### config.mk
export PLATFORM = asap7
export DESIGN_NAME = mips_fetch_unit
export DESIGN_NICKNAME = d
export VERILOG_FILES = /design/src/rtl/mips_fetch_unit.sv
export SDC_FILE = /design/constraint.sdc
export NUM_CORES = 1
export LEC_CHECK = 0
export ABC_CLOCK_PERIOD_IN_PS = 241
export BUFFER_PORTS_ARGS = -buffer_cell BUFx2_ASAP7_75t_R
export CAP_MARGIN = 20
export CORE_AREA = 1.5 1.5 17.9 18.1
export CORNER = BC
export CTS_CLUSTER_SIZE = 10
export DETAILED_ROUTE_END_ITERATION = 8
export DIE_AREA = 0 0 19.4 19.6
export GPL_TIMING_DRIVEN = 0
export HOLD_SLACK_MARGIN = 6.0
export PLACE_DENSITY_LB_ADDON = 0.08
export SYNTH_ARGS = -nofsm -noshare
export SYNTH_HDL_FRONTEND = slang
export SYNTH_SLANG_ARGS = --single-unit
### constraint.sdc
# times in ps, capacitances in fF
create_clock -name clk -period 241 [get_ports clk]
set_input_delay 12.05 -clock clk [delete_from_list [all_inputs] [get_ports clk]]
set_output_delay 12.05 -clock clk [all_outputs]
set_load 1 [all_outputs]
### src/rtl/mips_fetch_unit.sv
// mips_fetch_unit
// Instruction fetch stage driving bus 0 of the dual-port memory and feeding
// decode. Issues sequential word-aligned fetches, hides the memory's
// one-cycle read latency behind a 2-entry instruction queue, and handles
// decode backpressure and branch/jump redirects.
//
// Ports:
//   clk            rising-edge clock
//   rstb           asynchronous active-low reset
//   mem_addr       memory bus 0 address (combinational from PC / redirect)
//   mem_wr_ena     always 0, this stage never writes
//   mem_din        always 0
//   mem_rdata      memory read data, valid one cycle after the address
//   redirect_valid one-cycle pulse restarting fetch at redirect_pc
//   redirect_pc    redirect target (misaligned targets are aligned down)
//   inst_valid     queue head holds a valid instruction
//   inst           instruction at queue head
//   inst_pc        address of inst
//   inst_ready     decode accepts the head this cycle
//   fetch_error    sticky flag, set by a misaligned redirect
module mips_fetch_unit #(
  parameter int             N        = 32,
  parameter logic [N-1:0]   RESET_PC = 32'h4000_0000,
  parameter int             Q_DEPTH  = 2
) (
  input  logic         clk,
  input  logic         rstb,
  output logic [N-1:0] mem_addr,
  output logic         mem_wr_ena,
  output logic [N-1:0] mem_din,
  input  logic [N-1:0] mem_rdata,
  input  logic         redirect_valid,
  input  logic [N-1:0] redirect_pc,
  output logic         inst_valid,
  output logic [N-1:0] inst,
  output logic [N-1:0] inst_pc,
  input  logic         inst_ready,
  output logic         fetch_error
);

  localparam logic [1:0] DEPTH = 2'(Q_DEPTH);

  logic [N-1:0] fetch_pc;
  logic         inf_v;
  logic [N-1:0] inf_pc;
  logic         inf_sq;
  logic [1:0]   count;

  // Queue is a two-stage shift register: head feeds decode directly so
  // inst/inst_pc come straight from flops.
  logic [N-1:0] head_inst;
  logic [N-1:0] head_pc;
  logic [N-1:0] tail_inst;
  logic [N-1:0] tail_pc;

  logic         pop;
  logic         wr;
  logic         issue;
  logic [1:0]   occ;
  logic [1:0]   after_pop;

  assign mem_wr_ena = 1'b0;
  assign mem_din    = '0;
  assign inst_valid = (count != 2'd0);
  assign inst       = head_inst;
  assign inst_pc    = head_pc;

  // Issue only when queue plus the in-flight return still fits after this
  // cycle's pop; this is what makes queue overflow impossible. A redirect
  // flushes everything, so it always issues.
  always_comb begin
    pop       = inst_valid & inst_ready;
    wr        = inf_v & ~inf_sq & ~redirect_valid;
    occ       = count + {1'b0, inf_v} - {1'b0, pop};
    after_pop = count - {1'b0, pop};
    issue     = redirect_valid | (occ < DEPTH);
    mem_addr  = redirect_valid ? {redirect_pc[N-1:2], 2'b00} : fetch_pc;
  end

  // Fetch PC, in-flight tracking, queue update and sticky error flag.
  // The returning word lands in the first free slot after the pop, so a
  // simultaneous pop and write leaves count unchanged. inf_sq is cleared on
  // every redirect because a redirect discards the return arriving in its
  // own cycle directly rather than marking it for later.
  always_ff @(posedge clk or negedge rstb) begin
    if (!rstb) begin
      fetch_pc    <= RESET_PC;
      inf_v       <= 1'b0;
      inf_pc      <= '0;
      inf_sq      <= 1'b0;
      count       <= 2'd0;
      head_inst   <= '0;
      head_pc     <= '0;
      tail_inst   <= '0;
      tail_pc     <= '0;
      fetch_error <= 1'b0;
    end else begin
      if (issue) begin
        inf_v    <= 1'b1;
        inf_pc   <= mem_addr;
        fetch_pc <= mem_addr + N'(4);
      end else begin
        inf_v    <= 1'b0;
      end

      if (redirect_valid) begin
        inf_sq <= 1'b0;
      end

      if (redirect_valid && (redirect_pc[1:0] != 2'b00)) begin
        fetch_error <= 1'b1;
      end

      if (pop) begin
        head_inst <= tail_inst;
        head_pc   <= tail_pc;
      end

      if (wr) begin
        if (after_pop == 2'd0) begin
          head_inst <= mem_rdata;
          head_pc   <= inf_pc;
        end else begin
          tail_inst <= mem_rdata;
          tail_pc   <= inf_pc;
        end
      end

      if (redirect_valid) begin
        count <= 2'd0;
      end else begin
        count <= after_pop + {1'b0, wr};
      end
    end
  end

`ifndef SYNTHESIS
  // A write into a queue that is still full after the pop means the issue
  // rule has been broken somewhere.
  always @(posedge clk) begin
    if (rstb) begin
      assert (!(wr && (after_pop >= DEPTH)));
    end
  end
`endif

endmodule
==> metrics.csv, run 1 <==
metric,value,unit
num_vias,12000,
worstHoldStart,mem_rdata[16],
synth_cell_types,37,
syn2layout_area_growth,30.9,%
max_slew.worst_pin.slew,181,ps
cts_tree,done,
ys_ff_latch,194,
core-area,269,µm²
grt_max_degree,74,
die_x,19.4,µm
rows,61,
layout_common_cells,"458 x BUFx2, 210 x AO21x1, 194 x DFFASRHQNx1, 194 x TIEHIx1, 172 x INVx1",
track_usage,11.3,%
cts-buffers-inserted,17,
ir_drop,13.6,mV
drt-initial-drc-count,287,
pin_count,199,
cp.required,291,ps
grt_pass1_vias,11000,
grt_first_pass_wirelength,5.70,mm
postSynthCellCount,1095,
portBuffers,165,
clock_latency,66,ps
ys_seq_area_share,48.6,%
rsz0062_at_grt,false,
die_area,380,µm²
yosysTopAreaCell,DFFASRHQNx1,
dr.pass1.iters,3,
hpwlAfterDp,2.52,mm
power_frac_comb,40.0,%
syn_area,151,µm²
p_sw,1.52,mW
clk_pin_slew_worst_paths,16,ps
ys_warn_count,1,
status,"finished, final reports clean",
cts-root-buf,BUFx4,
fp.dieH,19.6,µm
nNetsFinal,1773,
pwr_density_cell,23500,mW/mm²
wl_per_cell,1.95,µm
drt-total-wl,3.60,mm
clockPowerShare,20.8,%
m2_length,1.26,mm
p_sw_share,32.6,%
hold_violations,0,
finalMaxSlewViolations,0,
clock_skew,5.76,ps
crit_arrival,283,ps
final_common_cell,BUFx2,
antenna_left,0,
final_area,198,µm²
cts_sinks,194,
wl_m3,1.79,mm
drc,0,
viasPerCell,6.50,
seqPwrFrac,39.2,%
end_kind,flip-flop,
synth_top_area_share,48.6,%
layoutNonFillerInstCount,1840,
yosys-top-cells-area,"DFFASRHQNx1 49%, AO21x1 12%, OA211x2 5.0%",
power.leakage,93.8,nW
cts_buffer_depth,2,
start_util,56.1,%
hp-class,in -> reg,
r2r-start,count[0]$_DFF_PN0_,
layout-drive-gt1-share,43.4,%
n_antenna_cell,0,
ctsHtreeMaxLevel,4,
fin_crit,233,ps
period_share,96.8,%
wl_m4,436,µm
internal_power,3.14,mW
fmax,4290,MHz
overflow,0,
avgSynthCellArea,0.138,µm²
cp-startpoint,count[0]$_DFF_PN0_,
placed_area,177,µm²
setup_viol,0,
place_inst,1609,
max-slew-margin-rel,43.5,%
critPathMaxFanout,10,
cp-start-kind,flip-flop,
crit_type,reg -> reg,
maxCapViolCount,0,
place_congestion,0.536,
-- Yosys cell counts, drive strengths merged --
| cell type | count |
|---|---|
| AND2 | 45 |
| AND3 | 17 |
| AND4 | 11 |
| AND5 | 3 |
| AO21 | 213 |
| AO31 | 2 |
| AO32 | 1 |
| AOI21 | 8 |
| AOI211 | 2 |
| AOI22 | 2 |
| AOI221 | 3 |
| BUF | 122 |
| DFFASRHQN | 194 |
| INV | 172 |
| NAND2 | 44 |
| NAND3 | 6 |
| NOR2 | 56 |
| OA21 | 60 |
| OA211 | 65 |
| OAI21 | 8 |
| OR2 | 29 |
| OR3 | 11 |
| OR4 | 1 |
| TIEHI | 1 |
| TIELO | 1 |
| XNOR2 | 3 |
| XOR2 | 15 |
-- final cells by class --
cell class / count / area (µm²)
Tap cell: 122 / 3.56
Clock buffer: 18 / 3.60
Clock inverter: 14 / 2.45
Tie cell: 227 / 9.93
Sequential cell: 194 / 73.5
Buffer: 122 / 9.91
Timing Repair Buffer: 366 / 27.2
Inverter: 172 / 7.52
Multi-Input combinational cell: 605 / 60.1
Fill cell: 1426 / 71.6
-- worst max-delay path, stage by stage (launching register included) --
cell	delay, ps
DFFASRHQNx1	51
NOR2x1	19
OR2x2	22
AND3x1	16
NAND2x1	11
BUFx2	26
BUFx2	33
AO31x2	21
BUFx2	12
-- cells by family after synthesis --
group | after synthesis | share of synthesized area [%]
AOI/OAI and AO/OA | 364 | 23.9
other | 2 | 0.0579
and+or+nand+nor | 223 | 14.0
DFF | 194 | 48.6
buffers and inverters | 294 | 11.5
xor gates and xnor gates | 18 | 1.96
-- per-stage QoR --
stage	total power [mW]	hold slack, ps	utilization, %	setup WS (ps)	setup TNS, ps
4_1_cts	4.66	6.12	73.4	5.65	0
2_1_floorplan	3.16	-13.7	-	33.5	0
5_1_grt	4.81	6.40	73.4	1.39	0
6_report	4.66	7.43	73.4	7.66	0
3_3_place_gp	3.56	27.9	65.5	-110	-2107
3_5_place_dp	3.57	28.1	65.8	10.8	0
-- state kept, by name, summed over array words and instances (netlist names) --
register	cells
fetch_error	1
tail_inst	32
fetch_pc	32
inf_pc	30
count	2
inst_pc	32
inf_v	1
inst	32
tail_pc	32
-- layer usage --
layer | GRT usage (%) | share of wire [%]
M3 | 23.6 | 50
M4 | 3.40 | 12
M7 | 0 | 0
M6 | 0 | 0
M2 | 25.8 | 35
M5 | 2.58 | 2.9
-- timing repair --
item                                    CTS  global route
hold buffers                            197             1
gates resized for setup                   0             2
setup buffers                             0             1
endpoints found under the setup margin    0             9
endpoints found under the hold margin   169             1
-- final timing paths --
| check | to | slack (ps) | cells past startpoint |
|---|---|---|---|
| max | fetch_pc[13]$_DFFE_PN0P_ | 8 | 8 |
| min | inst[16]$_DFF_PN0_ | 7 | 6 |
| max reg2reg | fetch_pc[13]$_DFFE_PN0P_ | 8 | 8 |
| min reg2reg | fetch_pc[7]$_DFFE_PN0P_ | 42 | 1 |
| max in group asynchronous | fetch_pc[30]$_DFFE_PN1P_ | 143 | 6 |
| min in group asynchronous | inst[6]$_DFF_PN0_ | 17 | 6 |
-- power groups by stage --
| stage | registers (mW) | logic, mW | clock network (mW) |
|---|---|---|---|
| floorplan | 1.84 | 1.33 | 0 |
| global placement | 1.86 | 1.70 | 0 |
| detailed placement | 1.85 | 1.72 | 0 |
| CTS | 1.83 | 1.85 | 0.976 |
| global route | 1.84 | 1.95 | 1.01 |
| finish | 1.83 | 1.86 | 0.970 |
No activity file was read; power rests on OpenSTA's default activity.
==> inputs of run 2 (changes only) <==
--- a/config.mk
+++ b/config.mk
@@ -5,17 +5,19 @@
 export SDC_FILE = /design/constraint.sdc
 export NUM_CORES = 1
 export LEC_CHECK = 0
+export ABC_AREA = 1
 export ABC_CLOCK_PERIOD_IN_PS = 241
 export BUFFER_PORTS_ARGS = -buffer_cell BUFx2_ASAP7_75t_R
 export CAP_MARGIN = 20
-export CORE_AREA = 1.5 1.5 17.9 18.1
+export CORE_AREA = 1.5 1.5 18.1 18.3
 export CORNER = BC
 export CTS_CLUSTER_SIZE = 10
 export DETAILED_ROUTE_END_ITERATION = 8
-export DIE_AREA = 0 0 19.4 19.6
+export DIE_AREA = 0 0 19.6 19.8
 export GPL_TIMING_DRIVEN = 0
 export HOLD_SLACK_MARGIN = 6.0
 export PLACE_DENSITY_LB_ADDON = 0.08
+export RECOVER_POWER = 50
 export SYNTH_ARGS = -nofsm -noshare
 export SYNTH_HDL_FRONTEND = slang
 export SYNTH_SLANG_ARGS = --single-unit
==> metrics.csv, run 2 <==
metric,value,unit
cts-buffers-inserted,17,
postSynthCellCount,1131,
clock_latency,65,ps
clk_pin_slew_worst_paths,14,ps
syn2layout_area_growth,31.5,%
fin_ws,2.86,ps
p_sw,1.62,mW
status,"finished, final reports clean",
wl_m3,1.89,mm
async_reset_ff_share,100,%
cp-start-kind,flip-flop,
maxCapViolCount,0,
syn_area,156,µm²
drt-initial-drc-count,314,
cp_cell_sequence,"INVx1, AND3x1, AO21x1, OAI21x1, BUFx2, BUFx2, NAND2x1, OA21x2, BUFx2",
antenna_left,0,
seqPwrFrac,40.4,%
start_util,57.2,%
holdWs,6.96,ps
viasPerCell,6.35,
ys_seq_area_share,47.1,%
nNetsFinal,1856,
period_share,98.8,%
cts_tree,done,
r2r-start,count[1]$_DFF_PN0_,
grt_max_degree,66,
hpwlAfterDp,2.63,mm
dp_slack,-7.05,ps
pwr_density_cell,23600,mW/mm²
crit_top_cell,BUFx2,
setup_viol,0,
hold_violations,0,
rsz0062_at_grt,true,
layout_common_cells,"498 x BUFx2, 194 x INVx1, 194 x DFFASRHQNx1, 194 x TIEHIx1, 128 x NOR2x1",
ys_top_cells_by_count,"194 x DFFASRHQNx1, 194 x INVx1, 129 x NOR2x1",
ys_warn_count,1,
yosysTopAreaCell,DFFASRHQNx1,
cts-root-buf,BUFx4,
grt_pass1_vias,11500,
rows,61,
ctsHtreeMaxLevel,4,
hp-class,in -> reg,
fp.dieH,19.8,µm
fmax,4200,MHz
hold_end,fetch_pc[25]$_DFFE_PN0P_,
cts_buffer_depth,2,
n_antenna_cell,0,
track_usage,11.5,%
finalMaxSlewViolations,0,
internal_power,3.23,mW
die_area,388,µm²
num_vias,12200,
avgSynthCellArea,0.138,µm²
critPathMaxFanout,10,
grt_first_pass_wirelength,5.83,mm
worstHoldStart,redirect_pc[25],
power_frac_comb,38.9,%
p_sw_share,33.3,%
max_slew.worst_pin.slew,160,ps
die_x,19.6,µm
rr_endpoint,tail_inst[2]$_DFFE_PN0P_,
core-area,273,µm²
critPathSlowestCell,DFFASRHQNx1,
clockPowerShare,20.8,%
overflow,0,
power.leakage,96.3,nW
max-slew-margin-rel,49.9,%
drc,0,
fin_crit,238,ps
filler_cell_count,1383,
drt-total-wl,3.63,mm
cts_sinks,194,
wl_m4,380,µm
ys_ff_latch,194,
final_common_cell,BUFx2,
portBuffers,164,
synth_top_area_share,47.1,%
ir_drop,15.1,mV
cp.required,290,ps
reg2reg_slack,3,ps
yosys-top-cells-area,"DFFASRHQNx1 47%, NOR2x1 7.2%, NAND2x1 6.4%",
wl_per_cell,1.89,µm
end_kind,flip-flop,
m2_length,1.26,mm
place_congestion,0.539,
whs_path_depth,8,
clock_skew,4.58,ps
crit_arrival,287,ps
ff2ff_path_depth,9,
synth_flop_cell,DFFASRHQNx1,
synth_cell_types,31,
layout-drive-gt1-share,36.4,%
dr.pass1.iters,4,
max_stage_delay,43,ps
crit_type,reg -> reg,
pin_count,199,
## run 2: cell types whose count changed in the layout (fill, tap and decap cells not counted), moves of 40 or more
cell,change
NAND2x1,+71
AO21x1,-133
AO221x1,+64
OA211x2,-65
NOR2x1,+73
BUFx2,+40
AND3x1,+53
OAI21x1,+40
## run 2: worst max-delay path: cells and delay by family (launching register included)
family	cells	cell delay, ps
simple gates	2	37
flops	1	43
compound gates	3	51
buf+inv	4	86
## run 2: timing repair
| item | 4_1_cts | 5_1_grt |
|---|---|---|
| endpoints found under the setup margin | 25 | 10 |
| hold buffers | 245 | 0 |
| pin swaps | 0 | 0 |
| gates cloned | 0 | 0 |
| gates resized for setup | 1 | 0 |
| hold endpoints to repair | 209 | 0 |
| setup buffers | 1 | 0 |
## run 2: final cells by class
cell class | instances | area [µm²] | share of cell area [%]
tap | 122 | 3.56 | 1.73
tie | 227 | 9.93 | 4.84
clock buffer | 26 | 4.87 | 2.37
multi-input combinational | 640 | 65.5 | 31.9
clock inverter | 5 | 0.452 | 0.220
buffer | 96 | 8.11 | 3.95
inverter | 199 | 8.79 | 4.28
timing repair buffer | 413 | 30.5 | 14.8
sequential | 194 | 73.5 | 35.8
## run 2: cell families (layout without fill, tap and decap cells)
kind of cell,count (synthesis),after routing,share of synthesized area (%)
AO/OA/AOI/OAI,248,248,17.9
XOR/XNOR,16,16,1.67
buffers and inverters,295,739,10.9
flip-flops,194,194,47.1
other,2,227,0.0561
AND/OR/NAND/NOR,376,376,22.3
## run 2: layer usage
layer	track usage (%)	part of all wire (%)
M5	2.25	2.8
M2	25.2	35
M3	25.4	52
M4	3.09	10
M7	0	0
M6	0	0
## run 2: power groups by stage
stage / registers (mW) / logic [mW] / clock network, mW
3_3_place_gp: 1.99 / 1.67 / 0
5_1_grt: 1.98 / 1.98 / 1.05
3_5_place_dp: 1.98 / 1.70 / 0
6_report: 1.96 / 1.88 / 1.01
4_1_cts: 1.96 / 1.88 / 1.02
2_1_floorplan: 1.96 / 1.26 / 0
## run 2: worst max-delay path by stage
| stage | startpoint | end | slack, ps | cells after the start |
|---|---|---|---|---|
| floorplan | count[1]$_DFF_PN0_ | fetch_pc[11]$_DFFE_PN0P_ | 16 | 9 |
| global placement | rstb | fetch_pc[30]$_DFFE_PN1P_ | -79 | 1 |
| detailed placement | count[1]$_DFF_PN0_ | fetch_pc[21]$_DFFE_PN0P_ | -7 | 9 |
| CTS | count[1]$_DFF_PN0_ | tail_inst[14]$_DFFE_PN0P_ | 8 | 9 |
| global route | count[1]$_DFF_PN0_ | tail_inst[12]$_DFFE_PN0P_ | -3 | 9 |
| finish | count[1]$_DFF_PN0_ | tail_inst[2]$_DFFE_PN0P_ | 3 | 9 |
## run 2: per-stage QoR
step | instance area, µm² | TNS [ps] | total power, mW | util, % | instances
after CTS | 206 | 0 | 4.85 | 75.3 | 1922
after global routing | 205 | -22.7 | 5.01 | 75.2 | 1922
after detailed placement | 182 | -98.7 | 3.68 | 66.8 | 1645
after floorplan | 166 | 0 | 3.22 | - | 1356
after global placement | 181 | -3364 | 3.66 | 66.4 | 1642
final | 205 | 0 | 4.85 | 75.2 | 1922
==> inputs of run 3 (changes only) <==
--- a/config.mk
+++ b/config.mk
@@ -18,6 +18,7 @@
 export HOLD_SLACK_MARGIN = 6.0
 export PLACE_DENSITY_LB_ADDON = 0.08
 export RECOVER_POWER = 50
+export SKIP_CTS_REPAIR_TIMING = 1
 export SYNTH_ARGS = -nofsm -noshare
 export SYNTH_HDL_FRONTEND = slang
 export SYNTH_SLANG_ARGS = --single-unit
==> constraint.sdc (replaced) <==
# times in ps, capacitances in fF
create_clock -name clk -period 241 [get_ports clk]
set_input_delay 36.15 -clock clk [delete_from_list [all_inputs] [get_ports clk]]
set_output_delay 36.15 -clock clk [all_outputs]
set_load 1 [all_outputs]
==> metrics.csv, run 3 (same netlist as run 2, synthesis figures left out) <==
metric,value,unit
grt_max_degree,66,
fp.dieH,19.8,µm
p_sw,1.57,mW
drt-initial-drc-count,275,
drt-total-wl,3.41,mm
layoutNonFillerInstCount,1755,
final_area,193,µm²
cp-start-kind,flip-flop,
power_frac_comb,36.8,%
n_antenna_cell,0,
track_usage,10.6,%
viasPerCell,6.51,
cts-root-buf,BUFx4,
fmax,4260,MHz
start_util,57.2,%
wl_per_cell,1.94,µm
syn2layout_area_growth,23.8,%
place_congestion,0.539,
cts_buffer_depth,2,
hpwlAfterDp,2.63,mm
crit_type,reg -> reg,
max_slew.worst_pin.slew,264,ps
ir_drop,13.5,mV
pwr_density_cell,24300,mW/mm²
clk_pin_slew_worst_paths,13,ps
die_x,19.6,µm
die_area,388,µm²
power.leakage,88.9,nW
place_inst,1645,
pin_count,199,
drc,0,
clock_skew,5.00,ps
cts_sinks,194,
cts-buffers-inserted,17,
layout-drive-gt1-share,29.9,%
p_sw_share,33.4,%
final_common_cell,BUFx2,
seqPwrFrac,41.7,%
finalMaxSlewViolations,0,
end_kind,flip-flop,
core-area,273,µm²
layout_common_cells,"328 x BUFx2, 194 x DFFASRHQNx1, 194 x TIEHIx1",
ctsHtreeMaxLevel,4,
clockPowerShare,21.5,%
internal_power,3.12,mW
holdWs,8.06,ps
portBuffers,164,
hold_violations,0,
antenna_left,0,
rsz0062_at_grt,false,
fin_tns_setup,0,ps
cts_tree,done,
grt_pass1_vias,10100,
placed_area,182,µm²
cp.required,291,ps
dr.pass1.iters,4,
num_vias,11400,
rows,61,
hp-class,in -> reg,
worstHoldStart,redirect_pc[0],
r2r-start,count[1]$_DFF_PN0_,
setup_viol,0,
max-slew-margin-rel,17.6,%
clock_latency,65,ps
critPathMaxFanout,10,
crit_arrival,284,ps
grt_first_pass_wirelength,5.29,mm
maxCapViolCount,0,
nNetsFinal,1689,
overflow,0,
fin_crit,234,ps
status,"finished, final reports clean",
period_share,97.3,%
cp-startpoint,count[1]$_DFF_PN0_,
utilization,70.7,%
[run 3: power groups by stage]
stage / combinational (mW) / clock (mW) / sequential (mW)
finish: 1.72 / 1.01 / 1.95
global route: 1.82 / 1.05 / 1.98
CTS: 1.70 / 1.02 / 1.96
detailed placement: 1.70 / 0 / 1.98
global placement: 1.67 / 0 / 1.99
floorplan: 1.26 / 0 / 1.96
[run 3: layer usage]
metal | GRT usage, % | share of wire, % | routed length, µm
M5 | 2.33 | 3.0 | 103
M2 | 24.0 | 36 | 1220
M7 | 0 | 0 | 0
M4 | 3.21 | 11 | 361
M6 | 0 | 0 | 0
M3 | 22.3 | 51 | 1730
[run 3: metrics by stage]
stage / total power [mW] / setup slack, ps
2_1_floorplan: 3.22 / 15.5
3_3_place_gp: 3.66 / -103
3_5_place_dp: 3.68 / -7.05
4_1_cts: 4.67 / -10.5
5_1_grt: 4.85 / 0.746
6_report: 4.69 / 6.53
[run 3: worst paths after layout]
kind                                             to  slack, ps  depth (start not counted)
setup reg to reg           fetch_pc[16]$_DFFE_PN0P_          7                          9
hold reg to reg             fetch_pc[2]$_DFFE_PN0P_         43                          1
max in group asynchronous   tail_pc[27]$_DFFE_PN0P_         14                          7
setup / recovery           fetch_pc[16]$_DFFE_PN0P_          7                          9
hold / removal              fetch_error$_DFFE_PN0P_          8                          5
min in group asynchronous   fetch_pc[6]$_DFFE_PN0P_         27                          5
[run 3: critical path: stages (launching register included)]
cell,delay [ps]
DFFASRHQNx1,52
INVx2,13
AND3x1,23
AO21x1,23
AOI21x1,13
NOR2x2,18
INVx1,17
BUFx2,30
NOR2x1,11
AO21x1,13
[run 3: area by class of cell]
class | count | area (µm²)
fillers | 1522 | 79.9
multi-input cells | 640 | 65.5
plain buffers | 96 | 8.15
inverters | 199 | 8.81
repair buffers | 246 | 18.3
tie cells | 227 | 9.93
clock inverters | 5 | 0.452
flip-flops and latches | 194 | 73.5
clock buffers | 26 | 4.87
well taps | 122 | 3.56
